The PDK used here is ASAP7 with modified .lib files: the timing, capacitance and power values were changed, while the .lef, .gds and wire RC files are unchanged. All results below are for the modified .lib, and differ from what the original PDK gives.

## config.mk

```make
export PLATFORM = asap7
export DESIGN_NAME = sm83_alu_seq
export DESIGN_NICKNAME = d
export VERILOG_FILES = /design/src/rtl/sm83_alu_seq.sv
export SDC_FILE = /design/constraint.sdc
export NUM_CORES = 1
export LEC_CHECK = 0
export BUFFER_PORTS_ARGS = -buffer_cell BUFx2_ASAP7_75t_R
export CAP_MARGIN = 40
export CORE_MARGIN = 2
export CORE_UTILIZATION = 46
export CORNER = WC
export DETAILED_ROUTE_END_ITERATION = 12
export PLACE_DENSITY = 0.77
export SYNTH_ARGS = -nofsm -noshare
export SYNTH_HDL_FRONTEND = slang
export SYNTH_SLANG_ARGS = --single-unit
export WC_NLDM_LIB_FILES = /design/modified/asap7sc7p5t_AO_RVT_SS_nldm_211120.lib /design/modified/asap7sc7p5t_INVBUF_RVT_SS_nldm_220122.lib /design/modified/asap7sc7p5t_OA_RVT_SS_nldm_211120.lib /design/modified/asap7sc7p5t_SIMPLE_RVT_SS_nldm_211120.lib /design/modified/asap7sc7p5t_SEQ_RVT_SS_nldm_220123.lib
```

## constraint.sdc

```tcl
# times in ps, capacitances in fF
create_clock -name clk -period 550 [get_ports clk]
set_input_delay 165 -clock clk [delete_from_list [all_inputs] [get_ports clk]]
set_output_delay 165 -clock clk [all_outputs]
set_load 5 [all_outputs]
```

## src/rtl/sm83_alu_seq.sv

```systemverilog
// sm83_alu_seq: control sequencer for one 8-bit SM83 ALU operation executed
// as two nibble passes (LOW, HIGH) on an external 4-bit ALU slice.
// Optional DAA support is enabled by defining SM83_ALU_SEQ_DAA_EN; without it,
// op 8 is treated as illegal.
// Handshake: start is taken only in IDLE (busy=0). The op finishes with a
// single-cycle done, and flags_out stays valid from done until it is next
// updated.
module sm83_alu_seq (
  input  logic       clk,
  input  logic       reset,
  input  logic       start,
  input  logic [3:0] op,
  input  logic [3:0] flags_in,
  output logic       busy,
  output logic       done,
  output logic [3:0] flags_out,
  output logic       res_we,
  output logic [1:0] bus_sel,
  output logic [7:0] corr,
  output logic       load_a,
  output logic       load_b,
  output logic       op_low,
  output logic       op_b_high,
  output logic       result_oe,
  output logic       negate,
  output logic       carry_in,
  output logic       no_carry_out,
  output logic       force_carry,
  output logic       ignore_carry,
  input  logic       alu_carry,
  input  logic       alu_zero,
  input  logic       daa_l_gt_9,
  input  logic       daa_h_gt_9,
  input  logic       daa_h_eq_9,
  output logic [2:0] state_dbg
);

`ifdef SM83_ALU_SEQ_DAA_EN
  localparam logic DAA_EN = 1'b1;
`else
  localparam logic DAA_EN = 1'b0;
`endif

  typedef enum logic [2:0] {IDLE, LOAD_A, LOAD_B, LOW, HIGH, DONE} state_t;

  state_t     state, next_state;
  logic [3:0] op_q;
  logic [2:0] nhc_q;      // latched {N,H,C}; Z is never needed as an input
  logic       c_lo;
  logic       op_legal, is_daa, is_sub, low_ci;
  logic [2:0] rsv;
  logic [7:0] corr_calc;
  logic [3:0] flags_next;

  assign state_dbg = state;
  assign op_legal  = (op <= 4'd7) || (DAA_EN && op == 4'd8);
  assign is_daa    = DAA_EN && (op_q == 4'd8);
  assign is_sub    = (op_q == 4'd2) || (op_q == 4'd3) || (op_q == 4'd7) ||
                     (is_daa && nhc_q[2]);

  // Low-nibble carry-in and slice R/S/V controls per operation
  always_comb begin
    low_ci = 1'b0;
    rsv    = 3'b000;
    case (op_q)
      4'd1:       low_ci = nhc_q[0];
      4'd2, 4'd7: low_ci = 1'b1;
      4'd3:       low_ci = ~nhc_q[0];
      4'd4: begin low_ci = 1'b1; rsv = 3'b010; end
      4'd5:       rsv = 3'b100;
      4'd6:       rsv = 3'b111;
      4'd8:       low_ci = nhc_q[2];  // DAA after a subtract is itself a subtract
      default:    low_ci = 1'b0;
    endcase
  end

  // DAA correction constant from latched N/H/C and the ALU nibble status
  always_comb begin
    corr_calc = 8'h00;
    if (nhc_q[2]) begin
      corr_calc[3:0] = nhc_q[1] ? 4'h6 : 4'h0;
      corr_calc[7:4] = nhc_q[0] ? 4'h6 : 4'h0;
    end else begin
      corr_calc[3:0] = (nhc_q[1] || daa_l_gt_9) ? 4'h6 : 4'h0;
      corr_calc[7:4] = (nhc_q[0] || daa_h_gt_9 || (daa_h_eq_9 && daa_l_gt_9)) ? 4'h6 : 4'h0;
    end
  end

  // Final {Z,N,H,C} from HIGH-pass status and the registered low carry
  always_comb begin
    flags_next = {alu_zero, 3'b000};
    case (op_q)
      4'd0, 4'd1:       flags_next = {alu_zero, 1'b0, c_lo, alu_carry};
      4'd2, 4'd3, 4'd7: flags_next = {alu_zero, 1'b1, ~c_lo, ~alu_carry};
      4'd4:             flags_next = {alu_zero, 3'b010};
      4'd8:             flags_next = {alu_zero, nhc_q[2], 1'b0,
                                      nhc_q[0] | (~nhc_q[2] & (corr[7:4] != 4'h0))};
      default:          flags_next = {alu_zero, 3'b000};
    endcase
  end

  // State register
  always_ff @(posedge clk) begin
    if (reset) state <= IDLE;
    else       state <= next_state;
  end

  // Operand latch, low carry, correction constant and flag result registers
  always_ff @(posedge clk) begin
    if (reset) begin
      op_q      <= 4'd0;
      nhc_q     <= 3'b000;
      c_lo      <= 1'b0;
      corr      <= 8'h00;
      flags_out <= 4'h0;
    end else begin
      case (state)
        IDLE: if (start) begin
          op_q  <= op;
          nhc_q <= flags_in[2:0];
          corr  <= 8'h00;
          if (!op_legal) flags_out <= flags_in;
        end
        LOAD_A: if (is_daa) corr <= corr_calc;
        LOW:    c_lo <= alu_carry;
        HIGH:   flags_out <= flags_next;
        default: ;
      endcase
    end
  end

  // Next-state and per-state ALU control decode
  always_comb begin
    next_state   = state;
    busy         = (state != IDLE);
    done         = (state == DONE);
    res_we       = 1'b0;
    bus_sel      = 2'd0;
    load_a       = 1'b0;
    load_b       = 1'b0;
    op_low       = 1'b0;
    op_b_high    = 1'b0;
    result_oe    = 1'b0;
    negate       = 1'b0;
    carry_in     = 1'b0;
    no_carry_out = 1'b0;
    force_carry  = 1'b0;
    ignore_carry = 1'b0;
    case (state)
      IDLE: if (start) next_state = op_legal ? LOAD_A : DONE;
      LOAD_A: begin
        load_a     = 1'b1;
        next_state = LOAD_B;
      end
      LOAD_B: begin
        load_b     = 1'b1;
        bus_sel    = is_daa ? 2'd2 : 2'd1;
        next_state = LOW;
      end
      LOW: begin
        op_low     = 1'b1;
        negate     = is_sub;
        carry_in   = low_ci;
        {no_carry_out, force_carry, ignore_carry} = rsv;
        next_state = HIGH;
      end
      HIGH: begin
        op_b_high  = 1'b1;
        result_oe  = 1'b1;
        res_we     = (op_q != 4'd7);
        negate     = is_sub;
        carry_in   = c_lo;
        {no_carry_out, force_carry, ignore_carry} = rsv;
        next_state = DONE;
      end
      DONE:    next_state = IDLE;
      default: next_state = IDLE;
    endcase
  end

endmodule

```

## asap7_excerpts/config.mk

```make
# Excerpt of asap7/config.mk
# A value set with ?= is a default, which the design's own settings replace.
export DONT_USE_CELLS          = *x1p*_ASAP7* *xp*_ASAP7*
export DONT_USE_CELLS          += SDF* ICG*
export MIN_ROUTING_LAYER       ?= M2
export MIN_CLK_ROUTING_LAYER   ?= M4
export MAX_ROUTING_LAYER       ?= M7
```

## asap7_excerpts/tech.lef

```lef
# Excerpt of asap7/lef/asap7_tech_1x_201209.lef
LAYER M1
  TYPE ROUTING ;
  DIRECTION VERTICAL ;
  PITCH 0.036 ;
  WIDTH 0.018 ;
END M1
LAYER M2
  TYPE ROUTING ;
  DIRECTION HORIZONTAL ;
  WIDTH 0.018 ;
  PITCH 0.045 0.036 ;
END M2
LAYER M3
  TYPE ROUTING ;
  DIRECTION VERTICAL ;
  PITCH 0.036 ;
  WIDTH 0.018 ;
END M3
LAYER M4
  TYPE ROUTING ;
  DIRECTION HORIZONTAL ;
  PITCH 0.048 ;
  WIDTH 0.024 ;
END M4
LAYER M5
  TYPE ROUTING ;
  DIRECTION VERTICAL ;
  PITCH 0.048 ;
  WIDTH 0.024 ;
END M5
LAYER M6
  TYPE ROUTING ;
  DIRECTION HORIZONTAL ;
  PITCH 0.064 ;
  WIDTH 0.032 ;
END M6
LAYER M7
  TYPE ROUTING ;
  DIRECTION VERTICAL ;
  PITCH 0.064 ;
  WIDTH 0.032 ;
  TYPE ROUTING ;
  DIRECTION VERTICAL ;
END M7
# Excerpt of asap7/lef/asap7sc7p5t_28_R_1x_220121a.lef
SITE asap7sc7p5t
  CLASS CORE ;
  SIZE 0.054 BY 0.270 ;
END asap7sc7p5t
```

## asap7_excerpts/setRC.tcl

```tcl
# Excerpt of asap7/setRC.tcl
# Resistance in kohm and capacitance in fF, per um of wire. Final timing uses extracted values instead.
set_layer_rc -layer M2 -resistance 4.62311E-02 -capacitance 1.84542E-01
set_layer_rc -layer M3 -resistance 3.63251E-02 -capacitance 1.53955E-01
set_layer_rc -layer M4 -resistance 2.03083E-02 -capacitance 1.89434E-01
set_layer_rc -layer M5 -resistance 1.93005E-02 -capacitance 1.71593E-01
set_layer_rc -layer M6 -resistance 1.18619E-02 -capacitance 1.76146E-01
set_layer_rc -layer M7 -resistance 1.25311E-02 -capacitance 1.47030E-01
set_wire_rc -signal -resistance 3.23151E-02 -capacitance 1.73323E-01
set_wire_rc -clock -resistance 5.13971E-02 -capacitance 1.44549E-01
```

## asap7_excerpts/modified/cells.lib

```liberty
/* Modified .lib (not the original ASAP7 values) */
/* Excerpt of the modified library that the flow read. Cells: for some kinds of gate, the type with
   the most total area after synthesis of run 1. It also covers part of the worst setup path after
   synthesis of run 1. Some of that path's arcs have their delay table, with only the index points
   near the path's slews and loads. The other tables are samples, cut to their first index points.
   Units and nominal conditions, the same in each file, are given once. Everything else is left out.
   */
/* /design/modified/asap7sc7p5t_AO_RVT_SS_nldm_211120.lib (modified) */
library (asap7sc7p5t_AO_RVT_SS_nldm_211120) {
  delay_model : table_lookup;
  capacitive_load_unit (1,ff);
  leakage_power_unit : "1pW";
  time_unit : "1ps";
  voltage_unit : "1V";
  input_threshold_pct_fall : 50;
  input_threshold_pct_rise : 50;
  nom_voltage : 0.63;
  output_threshold_pct_fall : 50;
  output_threshold_pct_rise : 50;
  slew_lower_threshold_pct_fall : 10;
  slew_lower_threshold_pct_rise : 10;
  slew_upper_threshold_pct_fall : 90;
  slew_upper_threshold_pct_rise : 90;
  lu_table_template (delay_template_7x7_x1) {
    variable_1 : input_net_transition;
    variable_2 : total_output_net_capacitance;
  }
  cell (AO21x1_ASAP7_75t_R) {
    area : 0.08748;
    leakage_power () {
      value : 2154.02;
    }
    pin (Y) {
      direction : output;
      function : "(A1 * A2) + (B)";
      timing () {
        related_pin : "A1";
        timing_sense : positive_unate;
        timing_type : combinational;
        cell_rise (delay_template_7x7_x1) {
          index_1 ("5, 10, 20");
          index_2 ("0.72, 1.44, 2.88");
          values ( \
            "35.5691, 43.1379, 57.0827", \
            "37.3893, 44.9626, 58.9054", \
            "40.9097, 48.4336, 62.381" \
          );
        }
      }
    }
    pin (A1) {
      direction : input;
      capacitance : 0.478491;
    }
    pin (A2) {
      direction : input;
      capacitance : 0.491274;
    }
    pin (B) {
      direction : input;
      capacitance : 0.492101;
    }
  }
}
/* /design/modified/asap7sc7p5t_INVBUF_RVT_SS_nldm_220122.lib (modified) */
library (asap7sc7p5t_INVBUF_RVT_SS_nldm_211120) {
  lu_table_template (delay_template_7x7_x1) {
    variable_1 : input_net_transition;
    variable_2 : total_output_net_capacitance;
  }
  power_lut_template (power_template_7x7_x1) {
    variable_1 : input_transition_time;
    variable_2 : total_output_net_capacitance;
  }
  cell (BUFx2_ASAP7_75t_R) {
    area : 0.0729;
    leakage_power () {
      value : 2149.93;
    }
    pin (Y) {
      direction : output;
      function : "A";
      internal_power () {
        related_pin : "A";
        rise_power (power_template_7x7_x1) {
          index_1 ("5, 10");
          index_2 ("1.44, 2.88, 5.76");
          values ( \
            "0.115025, 0.120264, 0.124364", \
            "0.113434, 0.118498, 0.122642" \
          );
        }
      }
    }
    pin (A) {
      direction : input;
      capacitance : 0.440655;
    }
  }
  cell (BUFx6f_ASAP7_75t_R) {
    area : 0.1458;
    pin (Y) {
      direction : output;
      function : "A";
      timing () {
        related_pin : "A";
        timing_sense : positive_unate;
        timing_type : combinational;
        cell_rise (delay_template_7x7_x1) {
          index_1 ("10, 20, 40");
          index_2 ("2.88, 5.76, 11.52, 23.04");
          values ( \
            "26.0251, 30.4937, 38.2244, 52.9923", \
            "30.2647, 34.6219, 42.3517, 57.0873", \
            "37.908, 42.2375, 50.0786, 64.8037" \
          );
        }
      }
    }
    pin (A) {
      direction : input;
      capacitance : 0.973739;
    }
  }
  cell (INVx1_ASAP7_75t_R) {
    area : 0.04374;
    leakage_power () {
      value : 1442.6;
    }
    pin (Y) {
      direction : output;
      function : "!A";
    }
    pin (A) {
      direction : input;
      capacitance : 0.578766;
    }
  }
  cell (INVx4_ASAP7_75t_R) {
    area : 0.08748;
    pin (Y) {
      direction : output;
      function : "!A";
      timing () {
        related_pin : "A";
        timing_sense : negative_unate;
        timing_type : combinational;
        cell_fall (delay_template_7x7_x1) {
          index_1 ("20, 40, 80");
          index_2 ("2.88, 5.76, 11.52");
          values ( \
            "13.2584, 17.5454, 25.0004", \
            "17.8655, 23.906, 32.9085", \
            "24.0958, 32.5019, 45.1537" \
          );
        }
      }
    }
    pin (A) {
      direction : input;
      capacitance : 2.17094;
    }
  }
}
/* /design/modified/asap7sc7p5t_OA_RVT_SS_nldm_211120.lib (modified) */
library (asap7sc7p5t_OA_RVT_SS_nldm_211120) {
  lu_table_template (delay_template_7x7_x1) {
    variable_1 : input_net_transition;
    variable_2 : total_output_net_capacitance;
  }
  power_lut_template (power_template_7x7_x1) {
    variable_1 : input_transition_time;
    variable_2 : total_output_net_capacitance;
  }
  cell (OA211x2_ASAP7_75t_R) {
    area : 0.11664;
    leakage_power () {
      value : 3007.92;
    }
    pin (Y) {
      direction : output;
      function : "(A1 * B * C) + (A2 * B * C)";
      timing () {
        related_pin : "A1";
        timing_sense : positive_unate;
        timing_type : combinational;
        cell_rise (delay_template_7x7_x1) {
          index_1 ("5, 10, 20");
          index_2 ("1.44, 2.88, 5.76");
          values ( \
            "37.4556, 43.9148, 54.7271", \
            "38.8292, 45.2726, 56.098", \
            "41.7609, 48.2231, 59.0295" \
          );
        }
      }
      internal_power () {
        related_pin : "C";
        when : "(!A1 * A2 * B)";
        rise_power (power_template_7x7_x1) {
          index_1 ("5, 10, 20");
          index_2 ("1.44, 2.88, 5.76");
          values ( \
            "0.128342, 0.131705, 0.136487", \
            "0.127738, 0.131111, 0.135938", \
            "0.126675, 0.130316, 0.135075" \
          );
        }
      }
    }
    pin (A1) {
      direction : input;
      capacitance : 0.488719;
    }
    pin (A2) {
      direction : input;
      capacitance : 0.519915;
    }
    pin (B) {
      direction : input;
      capacitance : 0.394137;
    }
    pin (C) {
      direction : input;
      capacitance : 0.405168;
    }
  }
}
/* /design/modified/asap7sc7p5t_SIMPLE_RVT_SS_nldm_211120.lib (modified) */
library (asap7sc7p5t_SIMPLE_RVT_SS_nldm_211120) {
  lu_table_template (delay_template_7x7_x1) {
    variable_1 : input_net_transition;
    variable_2 : total_output_net_capacitance;
  }
  cell (AND2x4_ASAP7_75t_R) {
    area : 0.1458;
    pin (Y) {
      direction : output;
      function : "(A * B)";
      timing () {
        related_pin : "B";
        timing_sense : positive_unate;
        timing_type : combinational;
        cell_rise (delay_template_7x7_x1) {
          index_1 ("10, 20, 40");
          index_2 ("2.88, 5.76");
          values ( \
            "41.7054, 49.9694", \
            "46.6103, 54.8478", \
            "55.6667, 63.8881" \
          );
        }
      }
    }
    pin (A) {
      direction : input;
      capacitance : 0.86706;
    }
    pin (B) {
      direction : input;
      capacitance : 0.832534;
    }
  }
  cell (AND3x1_ASAP7_75t_R) {
    area : 0.08748;
    leakage_power () {
      value : 1809.36;
    }
    pin (Y) {
      direction : output;
      function : "(A * B * C)";
      timing () {
        related_pin : "B";
        timing_sense : positive_unate;
        timing_type : combinational;
        cell_rise (delay_template_7x7_x1) {
          index_1 ("20, 40");
          index_2 ("0.72, 1.44, 2.88");
          values ( \
            "54.9213, 63.5571, 78.6318", \
            "61.8564, 70.4453, 85.4961" \
          );
        }
      }
    }
    pin (A) {
      direction : input;
      capacitance : 0.499288;
    }
    pin (B) {
      direction : input;
      capacitance : 0.465131;
    }
    pin (C) {
      direction : input;
      capacitance : 0.464412;
    }
  }
  cell (NAND2x1_ASAP7_75t_R) {
    area : 0.08748;
    leakage_power () {
      value : 1897.01;
    }
    pin (Y) {
      direction : output;
      function : "(!A) + (!B)";
    }
    pin (A) {
      direction : input;
      capacitance : 0.924899;
    }
    pin (B) {
      direction : input;
      capacitance : 0.924444;
    }
  }
  cell (NAND2x2_ASAP7_75t_R) {
    area : 0.1458;
    pin (Y) {
      direction : output;
      function : "(!A) + (!B)";
      timing () {
        related_pin : "A";
        timing_sense : negative_unate;
        timing_type : combinational;
        cell_rise (delay_template_7x7_x1) {
          index_1 ("40, 80");
          index_2 ("1.44, 2.88, 5.76");
          values ( \
            "26.9107, 32.4294, 42.0363", \
            "36.1558, 43.7543, 56.1302" \
          );
        }
      }
    }
    pin (A) {
      direction : input;
      capacitance : 1.79122;
    }
    pin (B) {
      direction : input;
      capacitance : 1.91095;
    }
  }
  cell (NOR2x1_ASAP7_75t_R) {
    area : 0.08748;
    leakage_power () {
      value : 3056.72;
    }
    pin (Y) {
      direction : output;
      function : "(!A * !B)";
      timing () {
        related_pin : "A";
        timing_sense : negative_unate;
        timing_type : combinational;
        cell_rise (delay_template_7x7_x1) {
          index_1 ("5, 10");
          index_2 ("0.72, 1.44, 2.88");
          values ( \
            "17.9887, 23.9873, 35.8536", \
            "20.0941, 26.1372, 38.0523" \
          );
        }
      }
    }
    pin (A) {
      direction : input;
      capacitance : 1.20346;
    }
    pin (B) {
      direction : input;
      capacitance : 1.22324;
    }
  }
  cell (OR3x1_ASAP7_75t_R) {
    area : 0.08748;
    leakage_power () {
      value : 2559.71;
    }
    pin (Y) {
      direction : output;
      function : "(A) + (B) + (C)";
    }
    pin (A) {
      direction : input;
      capacitance : 0.691966;
    }
    pin (B) {
      direction : input;
      capacitance : 0.643738;
    }
    pin (C) {
      direction : input;
      capacitance : 0.644394;
    }
  }
  cell (OR3x2_ASAP7_75t_R) {
    area : 0.10206;
    pin (Y) {
      direction : output;
      function : "(A) + (B) + (C)";
      timing () {
        related_pin : "A";
        timing_sense : positive_unate;
        timing_type : combinational;
        cell_fall (delay_template_7x7_x1) {
          index_1 ("20, 40");
          index_2 ("2.88, 5.76, 11.52, 23.04");
          values ( \
            "65.344, 76.2996, 94.3597, 126.374", \
            "70.9171, 81.8635, 99.9411, 131.964" \
          );
        }
      }
    }
    pin (A) {
      direction : input;
      capacitance : 0.692672;
    }
    pin (B) {
      direction : input;
      capacitance : 0.641038;
    }
    pin (C) {
      direction : input;
      capacitance : 0.678253;
    }
  }
  cell (TIELOx1_ASAP7_75t_R) {
    area : 0.04374;
    leakage_power () {
      value : 1.87695;
    }
    pin (L) {
      direction : output;
      function : "0";
    }
  }
  cell (XOR2x2_ASAP7_75t_R) {
    area : 0.16038;
    leakage_power () {
      value : 4377.73;
    }
    pin (Y) {
      direction : output;
      function : "(A * !B) + (!A * B)";
      timing () {
        related_pin : "A";
        timing_sense : positive_unate;
        timing_type : combinational;
        when : "!B";
        cell_rise (delay_template_7x7_x1) {
          index_1 ("5, 10");
          index_2 ("1.44, 2.88, 5.76");
          values ( \
            "50.2147, 59.4961, 75.4879", \
            "52.4289, 61.6905, 77.671" \
          );
        }
      }
    }
    pin (A) {
      direction : input;
      capacitance : 0.745584;
    }
    pin (B) {
      direction : input;
      capacitance : 0.793017;
    }
  }
}
/* /design/modified/asap7sc7p5t_SEQ_RVT_SS_nldm_220123.lib (modified) */
library (asap7sc7p5t_SEQ_RVT_SS_nldm_220123) {
  lu_table_template (delay_template_7x7) {
    variable_1 : input_net_transition;
    variable_2 : total_output_net_capacitance;
  }
  power_lut_template (passive_power_template_7x1) {
    variable_1 : input_transition_time;
  }
  cell (DFFHQNx1_ASAP7_75t_R) {
    area : 0.2916;
    leakage_power () {
      value : 5100.15;
    }
    pin (QN) {
      direction : output;
      function : "IQN";
      timing () {
        related_pin : "CLK";
        timing_sense : non_unate;
        timing_type : rising_edge;
        cell_rise (delay_template_7x7) {
          index_1 ("5, 10");
          index_2 ("0.72, 1.44");
          values ( \
            "75.7829, 84.1882", \
            "77.7706, 86.1702" \
          );
        }
      }
    }
    pin (CLK) {
      direction : input;
      capacitance : 0.553831;
      internal_power () {
        when : "(!D * !QN)";
        fall_power (passive_power_template_7x1) {
          index_1 ("5, 10, 20");
          values ( \
            "0.324937, 0.323423, 0.320473" \
          );
        }
      }
    }
    pin (D) {
      direction : input;
      capacitance : 0.65066;
    }
    ff (IQN,IQNN) {
      clocked_on : "CLK";
      next_state : "!D";
    }
  }
}
```

Results with the modified .lib:
# Word-level counts from Yosys, hierarchy flattened

Index checks and enable logic that the tools add are counted.

Register bits: 15
Bits of input ports: 16
Output and inout bits: 30

$lt $le $gt $ge: 1
Eq/ne operators: 16
Mux-type cells: 20
Bitwise gates (word level): 3
Reductions and logical operators: 12

Operator list:

| cell                 | count |
|---|---|
| $eq A4 B3 Y1 const B | 4 |
| $pmux W3 S5          | 1 |
| $pmux W3 S4          | 1 |
| $mux W1              | 10 |
| $pmux W3 S3          | 1 |
| $eq A4 B2 Y1 const B | 2 |
| $mux W4              | 2 |
| $pmux W4 S2          | 1 |
| $eq A3 B2 Y1 const B | 2 |
| $eq A3 B3 Y1 const B | 2 |
| $mux W3              | 2 |
| $reduce_or A3 Y1     | 2 |
| $eq A4 B1 Y1 const B | 1 |
| $eq A4 B4 Y1 const B | 1 |
| $le A4 B3 Y1 const B | 1 |
| $logic_not A4 Y1     | 1 |
| $ne A2 B2 Y1 const B | 2 |
| $ne A4 B3 Y1 const B | 1 |
| $pmux W1 S4          | 1 |
| $reduce_or A2 Y1     | 2 |
| $eq A3 B1 Y1 const B | 1 |
| $logic_not A3 Y1     | 1 |
| $not A1 Y1           | 3 |
| $reduce_and A3 Y1    | 1 |
| 5 further kinds      | 6 |

# Depth between registers and ports, before layout

Gate-level depths: netlist of run 1.

Depth in word-level cells: 4
Mapped depth: 7

# Least setup slack after synthesis of run 1

No wires, ideal clock.

Path type: register to output
From: register state[2] (netlist: state_dbg[2])
To: output port ignore_carry
Arrival time: 401.4 ps
Required time: 385.0 ps
Slack: -16.4 ps
Cell stages (with the launch flop): 8
Path buffers: 2
Cells stage by stage: DFFHQNx1 > BUFx6f > INVx4 > OR3x2 > NAND2x2 > AND3x1 > BUFx6f > AND2x4

Cells in the longest elaborated chain, start to end: 3
Elaborated cells between the ends (all ways): 4
Classes of those cells: eq/ne: 2; mux: 1; reduce/logical: 1

RTL lines:

| item                                         | RTL line | source |
|---|---|---|
| start, declared                              | 46       | `state_t state, next_state;` |
| start signal, assigned                       | 105      | `else state <= next_state;` |
| $eq A3 B3 Y1 or $eq A3 B2 Y1 (tied branches) | 149      | `case (state)` |
| $reduce_or A2 Y1 (no source line) (*)        | n/a      |  |
| $mux W1 (*)                                  | 149      |  |
| end, declared                                | 29       | `output logic ignore_carry,` |

Every way passes the cells marked *; elsewhere a longest branch is shown, timed or not.

# Worst setup path in the final report of run 1

Same ends and word-level chain as after synthesis.

# Cells and area after synthesis of run 1, for the excerpt's cell types

Instances and area:

| cell type        | count | total area (um2) |
|---|---|---|
| DFFHQNx1         | 14    | 4.082 |
| OA211x2          | 15    | 1.750 |
| BUFx2            | 13    | 0.948 |
| AO21x1           | 9     | 0.787 |
| INVx1            | 17    | 0.744 |
| AND3x1           | 7     | 0.612 |
| NAND2x1          | 6     | 0.525 |
| OR3x1            | 4     | 0.350 |
| XOR2x2           | 2     | 0.321 |
| AND2x4           | 2     | 0.292 |
| BUFx6f           | 2     | 0.292 |
| NOR2x1           | 3     | 0.262 |
| INVx4            | 2     | 0.175 |
| NAND2x2          | 1     | 0.146 |
| OR3x2            | 1     | 0.102 |
| TIELOx1          | 1     | 0.044 |
| other types (14) | 24    | 2.435 |
| total            | 123   | 13.866 |

# Cell delays on the worst setup path before layout of run 1

No wires, ideal clock.

Path type: register to output
Launch clock arrival: 0.0 ps

Arc by arc:

| cell type | timing arc | transitions | slew at the input (ps) | fanout | output load (fF) | arc delay (ps) | arrival at the output (ps) |
|---|---|---|---|---|---|---|---|
| DFFHQNx1  | CLK->QN    | rise->rise  | 0.0                    | 1      | 0.97             | 76.8           | 76.8 |
| BUFx6f    | A->Y       | rise->rise  | 35.1                   | 7      | 5.33             | 39.7           | 116.5 |
| INVx4     | A->Y       | rise->fall  | 22.6                   | 4      | 6.88             | 19.9           | 136.4 |
| OR3x2     | A->Y       | fall->fall  | 22.6                   | 6      | 6.46             | 79.2           | 215.6 |
| NAND2x2   | A->Y       | fall->rise  | 52.3                   | 3      | 1.37             | 29.4           | 245.0 |
| AND3x1    | B->Y       | rise->rise  | 30.4                   | 1      | 0.97             | 61.6           | 306.6 |
| BUFx6f    | A->Y       | rise->rise  | 35.1                   | 2      | 5.83             | 40.5           | 347.0 |
| AND2x4    | B->Y       | rise->rise  | 23.9                   | 1      | 5.00             | 54.4           | 401.4 |

Arrival time: 401.4 ps
Required time: 385.0 ps
Slack: -16.4 ps

Results with the modified .lib:
==> results.json, run 1 <==
{
  "synth.cell_area_um2": 13.9,
  "synth_seq_area_share": 0.294,
  "failed_checks": "setup timing",
  "design.core.area_um2": 27.7,
  "worst_path_dominant_cell_family": "simple AND/OR/NAND/NOR gates",
  "cap_viol_max_count": 0,
  "hold_class": "primary input to flip-flop",
  "p_per_area_nw_per_um2": 4120,
  "finish.net_count": 191,
  "max_slew.worst_pin.slew_ps": 131,
  "start_util": 0.501,
  "critPathMaxFanout": 3,
  "cts.clk_slew.worst_paths_ps": 53,
  "mapped_cells": 123,
  "cp.arrival_ps": 480,
  "dpl_hpwl_um": 288,
  "drc": 0,
  "worst-path-buf-inv": 2,
  "relSlewSlack": 0.592,
  "final_min_period_over_clock_period": 1.17,
  "cp_cell_sequence": "INVx6 > OR3x2 > NAND2x2 > AND3x1 > AND2x4 > BUFx6f",
  "overall_routed_net_length_um": 345,
  "grt_start_max_net_pins": 14,
  "number_of_filler_instances_in_the_final_layout": 143,
  "num_rows": 19,
  "die_w_um": 9.49,
  "postCtsHoldBufs": 0,
  "async_flop_share": 0,
  "synthDistinctLibCells": 30,
  "delay_of_the_slowest_critical_path_stage_ps": 134,
  "post-route-min-period_ps": 645,
  "cts_buffers": 3,
  "gp_congestion": 0.493,
  "tritoncts_clock_tree": "done",
  "global_route.usage.total": 0.0464,
  "via_count": 1180,
  "synth.ff_latch_count": 14,
  "number_of_global_route_vias_before_repair": 1141,
  "insertedDiodeCount": 0,
  "count_of_input_and_output_buffers": 33,
  "worst_hold_path.num_cells": 2,
  "critical_path_depth": 6,
  "design.portCount": 46,
  "skew_ps": 6.54,
  "slowest_stage": "DFFHQNx1_ASAP7_75t_R",
  "via_per_inst": 5.57,
  "crit_path_start_kind": "flip-flop",
  "clock.fmax_mhz": 1550,
  "first_iter_violations": 6,
  "cts-root-to-sink-buffers": 2,
  "hold_violation_total_from_the_final_report": 0,
  "synth_flop_cell": "DFFHQNx1_ASAP7_75t_R",
  "postSynthAreaPerCell_um2": 0.113,
  "report.power.total_w": 0.0000820,
  "number_of_iterations_in_the_first_detailed_routing_pass": 2,
  "routed_len_inst_um": 1.63,
  "die_h_um": 9.49,
  "cts_root_buf": "BUFx2_ASAP7_75t_R",
  "synth-warning-count": 1,
  "worst_skew_pair.late_latency_ps": 76,
  "share_of_post_route_cells_with_drive_strength_above_1": 0.569,
  "fin_area_um2": 19.9,
  "power.leakage_nw": 446,
  "synthToLayoutAreaGrowth_pct": 43.6,
  "worst_slack_ps": -94.9,
  "cts.htree.levels": 1,
  "worst-r2r-cell-count": 7,
  "critPathCaptureType": "output pin",
  "die-area_um2": 90.1,
  "placed_area_um2": 18.0,
  "finalMaxSlewViolations": 0,
  "vdd.ir_drop.worst_mv": 2.22,
  "postRouteAntennaNets": 0,
  "timing.setup.critical_path_class": "flip-flop to output pin",
  "globalRoute.totalOverflow": 0,
  "outcome": "finished with violations",
  "required_ps": 385,
  "setup_violations": 8,
  "wire_length_of_the_first_global_routing_pass_um": 541,
  "tritoncts_num_sinks": 14,
  "grt_setup_unrepaired": "yes"
}
==> through the flow <==
stage	hold slack (ps)	worst slack (ps)	setup TNS, ps	std cells	util
2_1_floorplan	133	-12.1	-20.8	131	-
3_3_place_gp	137	-3.41	-3.41	202	0.648
3_5_place_dp	138	-9.96	-14.6	202	0.648
4_1_cts	103	-94.9	-404	211	0.710
5_1_grt	102	-110	-560	212	0.719
6_report	102	-94.9	-413	212	0.719
==> flip-flops by register name (all words and copies together) (netlist names) <==
name	count
flags_out	4
op_q	4
state_dbg	3
nhc_q	2
c_lo	1
==> power breakdown <==
part | switching, W | internal, W | leakage, nW
clock | 0.00000886 | 0.00000390 | 4.67
combinational | 0.0000250 | 0.0000209 | 379
sequential | 0.00000213 | 0.0000207 | 62.1
==> area by class of cell <==
type,count,area [um2],area share
multi-input combinational,68,7.29,0.366
timing repair buffer,59,5.73,0.288
sequential,14,4.08,0.205
tap,38,1.11,0.0556
inverter,20,1.04,0.0520
tie,9,0.394,0.0198
clock buffer,3,0.219,0.0110
clock inverter,1,0.0583,0.00293
==> cells in the mapped netlist (all sizes together), types with 2 or more instances <==
library cell | number | area share
NAND2 | 7 | 0.048
AND4 | 2 | 0.015
AO21 | 9 | 0.057
INV | 20 | 0.070
OR2 | 2 | 0.015
AND3 | 7 | 0.044
AND2 | 7 | 0.053
OA211 | 15 | 0.13
NOR2 | 3 | 0.019
DFFHQN | 14 | 0.29
XOR2 | 2 | 0.023
BUF | 20 | 0.12
OR3 | 5 | 0.033
AO22 | 2 | 0.019
==> metal layers <==
metal / part of all wire / track usage / routed length, um
M2: 0.37 / 0.0909 / 126
M3: 0.50 / 0.0977 / 171
M4: 0.078 / 0.0127 / 27
M5: 0.058 / 0.0229 / 20
M6: 0 / 0 / 0
M7: 0 / 0 / 0
==> cell usage in the layout (no fill, tap or decap), drive strengths merged <==
cell type / n
AND3: 7
OR2: 2
AOI21: 1
BUF: 62
OA211: 15
OR3: 5
DFFHQN: 14
AO22: 2
OA21: 1
OAI21: 1
AND2: 7
AND5: 1
NAND2: 7
OR4: 1
AO21: 9
XOR2: 2
NOR2: 3
INV: 21
AND4: 2
XNOR2: 1
AO32: 1
TIELO: 9
==> repair_timing <==
item / in CTS / in global routing
pin swaps: 7 / 4
setup buffers: 6 / 4
endpoints found under the setup margin: 12 / 12
gates resized for setup: 31 / 8
==> worst paths after layout <==
check | start | to | slack [ps]
worst min register to register | c_lo | c_lo | 140
worst max register to register | state_dbg[1] | flags_out[3] | 77
worst max-delay path | state_dbg[2] | ignore_carry | -95
worst min-delay path | reset | state_dbg[2] | 102
==> logic make-up after synthesis <==
kind of cell,count (synthesis),synth area share
AOI/OAI and AO/OA,30,0.234
xor gates and xnor gates,3,0.0347
buffers and inverters,40,0.191
DFF,14,0.294
other,1,0.00315
and+or+nand+nor,35,0.242
Power figures use the tool's default switching activity.
==> inputs of run 2 (changes only) <==
==> constraint.sdc (replaced) <==
# times in ps, capacitances in fF
create_clock -name clk -period 550 [get_ports clk]
set_input_delay 110 -clock clk [delete_from_list [all_inputs] [get_ports clk]]
set_output_delay 110 -clock clk [all_outputs]
set_load 5 [all_outputs]
Results with the modified .lib:
==> results.json, run 2 (synthesis results as in run 1) <==
{
  "outcome": "finished with violations",
  "failed_checks": "setup timing",
  "finalMaxSlewViolations": 0,
  "routed_len_inst_um": 1.60,
  "cts-root-to-sink-buffers": 2,
  "timing.setup.critical_path_class": "flip-flop to output pin",
  "worst_hold_path.num_cells": 2,
  "start_util": 0.501,
  "worst_path_dominant_cell_family": "flip-flops",
  "number_of_filler_instances_in_the_final_layout": 164,
  "p_per_area_nw_per_um2": 4150,
  "wl_m4_um": 49,
  "globalRoute.totalOverflow": 0,
  "dpl_hpwl_um": 269,
  "most_common_library_cell_in_the_layout_ignoring_fill_and_taps": "BUFx2_ASAP7_75t_R",
  "worst-r2r-cell-count": 7,
  "layout_common_cells": "BUFx2_ASAP7_75t_R, INVx1_ASAP7_75t_R, BUFx3_ASAP7_75t_R",
  "design.portCount": 46,
  "overall_routed_net_length_um": 322,
  "post-route-min-period_ps": 577,
  "m3_wire_length_um": 140,
  "relSlewSlack": 0.589,
  "drc": 0,
  "via_count": 1142,
  "critical_path_depth": 6,
  "cap_viol_max_count": 0,
  "grt_setup_unrepaired": "yes",
  "number_of_global_route_vias_before_repair": 1059,
  "postCtsHoldBufs": 0,
  "crit_path_start_kind": "flip-flop",
  "wire_length_of_the_first_global_routing_pass_um": 509,
  "grt_start_max_net_pins": 14,
  "power.leakage_nw": 357,
  "worst_slack_ps": -26.8,
  "insertedDiodeCount": 0,
  "max_slew.worst_pin.slew_ps": 132,
  "postRouteAntennaNets": 0,
  "first_iter_violations": 16,
  "worst-path-buf-inv": 2,
  "cp.arrival_ps": 467,
  "final_min_period_over_clock_period": 1.05,
  "via_per_inst": 5.68,
  "cp_cell_sequence": "BUFx6f > NOR2x1 > AO21x1 > XNOR2x2 > AO21x1 > BUFx3",
  "count_of_input_and_output_buffers": 33,
  "worst_hold_slack_ps": 51.1,
  "hold_class": "primary input to flip-flop",
  "critPathMaxFanout": 3,
  "cts_buffers": 3,
  "cts.clk_slew.worst_paths_ps": 49,
  "die_h_um": 9.49,
  "synthToLayoutAreaGrowth_pct": 29.2,
  "finish.net_count": 181,
  "share_of_post_route_cells_with_drive_strength_above_1": 0.528,
  "setup-tns-final_ps": -45.2,
  "delay_of_the_slowest_critical_path_stage_ps": 108,
  "clock.fmax_mhz": 1730,
  "cts.htree.levels": 1,
  "post-place-ws_ps": 34.8,
  "slowest_stage": "DFFHQNx1_ASAP7_75t_R",
  "number_of_iterations_in_the_first_detailed_routing_pass": 2,
  "die-area_um2": 90.1,
  "skew_ps": 5.69,
  "global_route.usage.total": 0.0443,
  "num_rows": 19,
  "die_w_um": 9.49,
  "vdd.ir_drop.worst_mv": 2.28,
  "wirelength_m2_um": 116,
  "worst_skew_pair.late_latency_ps": 73,
  "hold_violation_total_from_the_final_report": 0,
  "tritoncts_num_sinks": 14,
  "critPathCaptureType": "output pin",
  "critical_path.most_common_cell": "AO21x1_ASAP7_75t_R",
  "tritoncts_clock_tree": "done",
  "cts_root_buf": "BUFx2_ASAP7_75t_R",
  "setup_violations": 2,
  "design.core.area_um2": 27.7,
  "gp_congestion": 0.519,
  "required_ps": 440
}
## run 2: area by class of cell
type	instances	area, um2	share of cell area
Clock buffer	3	0.219	0.0122
Inverter	20	0.977	0.0545
Sequential cell	14	4.08	0.228
Tap cell	38	1.11	0.0618
Tie cell	9	0.394	0.0220
Multi-Input combinational cell	68	7.10	0.396
Timing Repair Buffer	49	4.04	0.225
## run 2: power by group
group	switching, W	internal [W]	leakage [nW]	total (W)
Sequential	0.00000229	0.0000208	62.1	0.0000231
Clock	0.00000792	0.00000369	3.22	0.0000116
Combinational	0.0000231	0.0000163	292	0.0000397
Total	0.0000333	0.0000407	357	0.0000744
## run 2: worst paths after layout
check / from / end / slack (ps)
hold / removal: reset / state_dbg[2] / 51
setup reg to reg: state_dbg[1] / flags_out[3] / 87
hold reg to reg: c_lo / c_lo / 137
setup / recovery: op_q[0] / carry_in / -27
## run 2: timing repair
item	CTS	global route
resized for setup	7	2
setup buffers	5	3
pin swaps	7	3
endpoints found under the setup margin	3	5
## run 2: layer usage
layer,up-vias,share of wire,GRT usage
M3,81,0.43,0.0795
M1,469,-,-
M4,19,0.15,0.0294
M2,573,0.36,0.0863
M7,-,0,0
M6,0,0,0
M5,0,0.050,0.0234
## run 2: metrics by stage
step	instance area, um2	power (W)	instances	utilization
after floorplan	14.2	0.0000550	131	-
after global placement	16.8	0.0000611	191	0.608
after detailed placement	16.8	0.0000615	191	0.608
after CTS	17.7	0.0000743	199	0.639
after global routing	17.9	0.0000778	201	0.647
final	17.9	0.0000744	201	0.647
==> inputs of run 3 (changes only) <==
Settings changed: SLEW_MARGIN set to 20.
Clock period 550 ps to 590 ps, I/O delays scaled along.
Results with the modified .lib:
==> results.json, run 3 (synthesis results as in run 1) <==
{
  "cts.htree.levels": 1,
  "gp_congestion": 0.523,
  "p_clk_frac": 0.159,
  "postRouteAntennaNets": 0,
  "wirelength_m2_um": 123,
  "via_per_inst": 5.65,
  "crit_path_start_kind": "flip-flop",
  "power.leakage_nw": 344,
  "final_min_period_over_clock_period": 0.991,
  "layout_common_cells": "BUFx2_ASAP7_75t_R, INVx1_ASAP7_75t_R, OA211x2_ASAP7_75t_R",
  "critPathCaptureType": "output pin",
  "number_of_global_route_vias_before_repair": 1056,
  "cts_root_buf": "BUFx2_ASAP7_75t_R",
  "power_frac_seq": 0.313,
  "die-area_um2": 90.1,
  "number_of_iterations_in_the_first_detailed_routing_pass": 3,
  "count_of_input_and_output_buffers": 33,
  "power.internal_w": 0.0000371,
  "cts-root-to-sink-buffers": 2,
  "wire_length_of_the_first_global_routing_pass_um": 507,
  "cap_viol_max_count": 0,
  "part_of_the_power_in_combinational_logic": 0.528,
  "tritoncts_num_sinks": 14,
  "via_count": 1119,
  "groute.layer.m4.usage": 0.0249,
  "first_iter_violations": 7,
  "switching_power_w": 0.0000311,
  "grt_use_m3": 0.0761,
  "p_per_area_nw_per_um2": 3900,
  "most_common_library_cell_in_the_layout_ignoring_fill_and_taps": "BUFx2_ASAP7_75t_R",
  "finish.net_count": 178,
  "overall_routed_net_length_um": 323,
  "tritoncts_clock_tree": "done",
  "skew_ps": 5.55,
  "grt_setup_unrepaired": "yes",
  "post-route-min-period_ps": 584,
  "synthToLayoutAreaGrowth_pct": 26.6,
  "timing.setup.critical_path_class": "flip-flop to output pin",
  "setup-tns-final_ps": 0,
  "setup_violations": 0,
  "power_switching_share": 0.453,
  "insertedDiodeCount": 0,
  "wl_m4_um": 39,
  "layout.area.seq_um2": 4.08,
  "globalRoute.totalOverflow": 0,
  "cp.arrival_ps": 466,
  "cts_buffers": 3,
  "required_ps": 472,
  "drc": 0,
  "routed_len_inst_um": 1.63,
  "finalMaxSlewViolations": 0,
  "cts.clk_slew.worst_paths_ps": 49,
  "multiInputGateArea_um2": 7.09,
  "outcome": "finished, final reports clean",
  "postCtsHoldBufs": 0,
  "clock.fmax_mhz": 1710,
  "grt_busiest_layer": "M2",
  "global_route.usage.total": 0.0436,
  "grtUsagem2": 0.0928,
  "placedCellCount": 188,
  "worst_hold_slack_ps": 60.4,
  "max_slew.worst_pin.slew_ps": 149,
  "m3_wire_length_um": 144,
  "design.core.area_um2": 27.7,
  "vdd.ir_drop.worst_mv": 2.15,
  "grt_start_max_net_pins": 14,
  "hold_class": "primary input to flip-flop",
  "hold_violation_total_from_the_final_report": 0,
  "share_of_post_route_cells_with_drive_strength_above_1": 0.513,
  "die_w_um": 9.49,
  "start_util": 0.501,
  "die_h_um": 9.49,
  "worst_skew_pair.late_latency_ps": 73,
  "num_rows": 19,
  "relSlewSlack": 0.534,
  "critPathMaxFanout": 4,
  "number_of_filler_instances_in_the_final_layout": 170,
  "design.portCount": 46,
  "dpl_hpwl_um": 267,
  "finalNonFillerCells": 198
}
==> run 3: repair_timing <==
action | CTS | global route
cloned | 0 | 0
setup endpoints to repair | 2 | 2
setup buffers | 3 | 4
resized for setup | 2 | 2
pin swaps | 1 | 3
==> run 3: area by class of cell <==
cell class,count,area share
Clock buffer,3,0.0125
Inverter,20,0.0556
Multi-Input combinational cell,68,0.404
Sequential cell,14,0.233
Tap cell,38,0.0631
Tie cell,9,0.0224
Timing Repair Buffer,46,0.210
==> run 3: final timing paths <==
path / from / end / slack, ps / cells after the start
max: op_q[0] / carry_in / 6 / 6
min reg2reg: c_lo / c_lo / 139 / 2
min: reset / state_dbg[2] / 60 / 2
max reg2reg: state_dbg[1] / flags_out[2] / 108 / 5
==> run 3: power by group through the flow <==
| stage | clock (W) | combinational, W | sequential, W |
|---|---|---|---|
| 6_report | 0.0000109 | 0.0000362 | 0.0000214 |
| 5_1_grt | 0.0000116 | 0.0000381 | 0.0000217 |
| 4_1_cts | 0.0000111 | 0.0000356 | 0.0000214 |
| 3_5_place_dp | 0 | 0.0000344 | 0.0000225 |
| 3_3_place_gp | 0 | 0.0000340 | 0.0000225 |
| 2_1_floorplan | 0 | 0.0000297 | 0.0000216 |
==> run 3: per-layer routing <==
layer  up-vias  part of all wire
M1         463                 -
M2         561              0.38
M3          76              0.45
M4          19              0.12
M5           0             0.050
M6           0                 0
M7           -                 0
==> run 3: worst max-delay path, stage by stage, from the launching register on <==
cell and delay [ps]:
DFFHQNx1_ASAP7_75t_R 97, BUFx3_ASAP7_75t_R 47, NOR2x1_ASAP7_75t_R 21, AO21x1_ASAP7_75t_R 48
XNOR2x2_ASAP7_75t_R 85, AO21x1_ASAP7_75t_R 50, BUFx3_ASAP7_75t_R 44
==> run 3: metrics by stage <==
stage | setup WS [ps] | power (W) | area (um2) | utilization
2_1_floorplan | 70.6 | 0.0000513 | 14.2 | -
3_3_place_gp | 60.4 | 0.0000565 | 16.6 | 0.598
3_5_place_dp | 58.6 | 0.0000569 | 16.6 | 0.598
4_1_cts | 0.857 | 0.0000681 | 17.1 | 0.619
5_1_grt | -9.61 | 0.0000714 | 17.6 | 0.634
6_report | 5.60 | 0.0000685 | 17.6 | 0.634
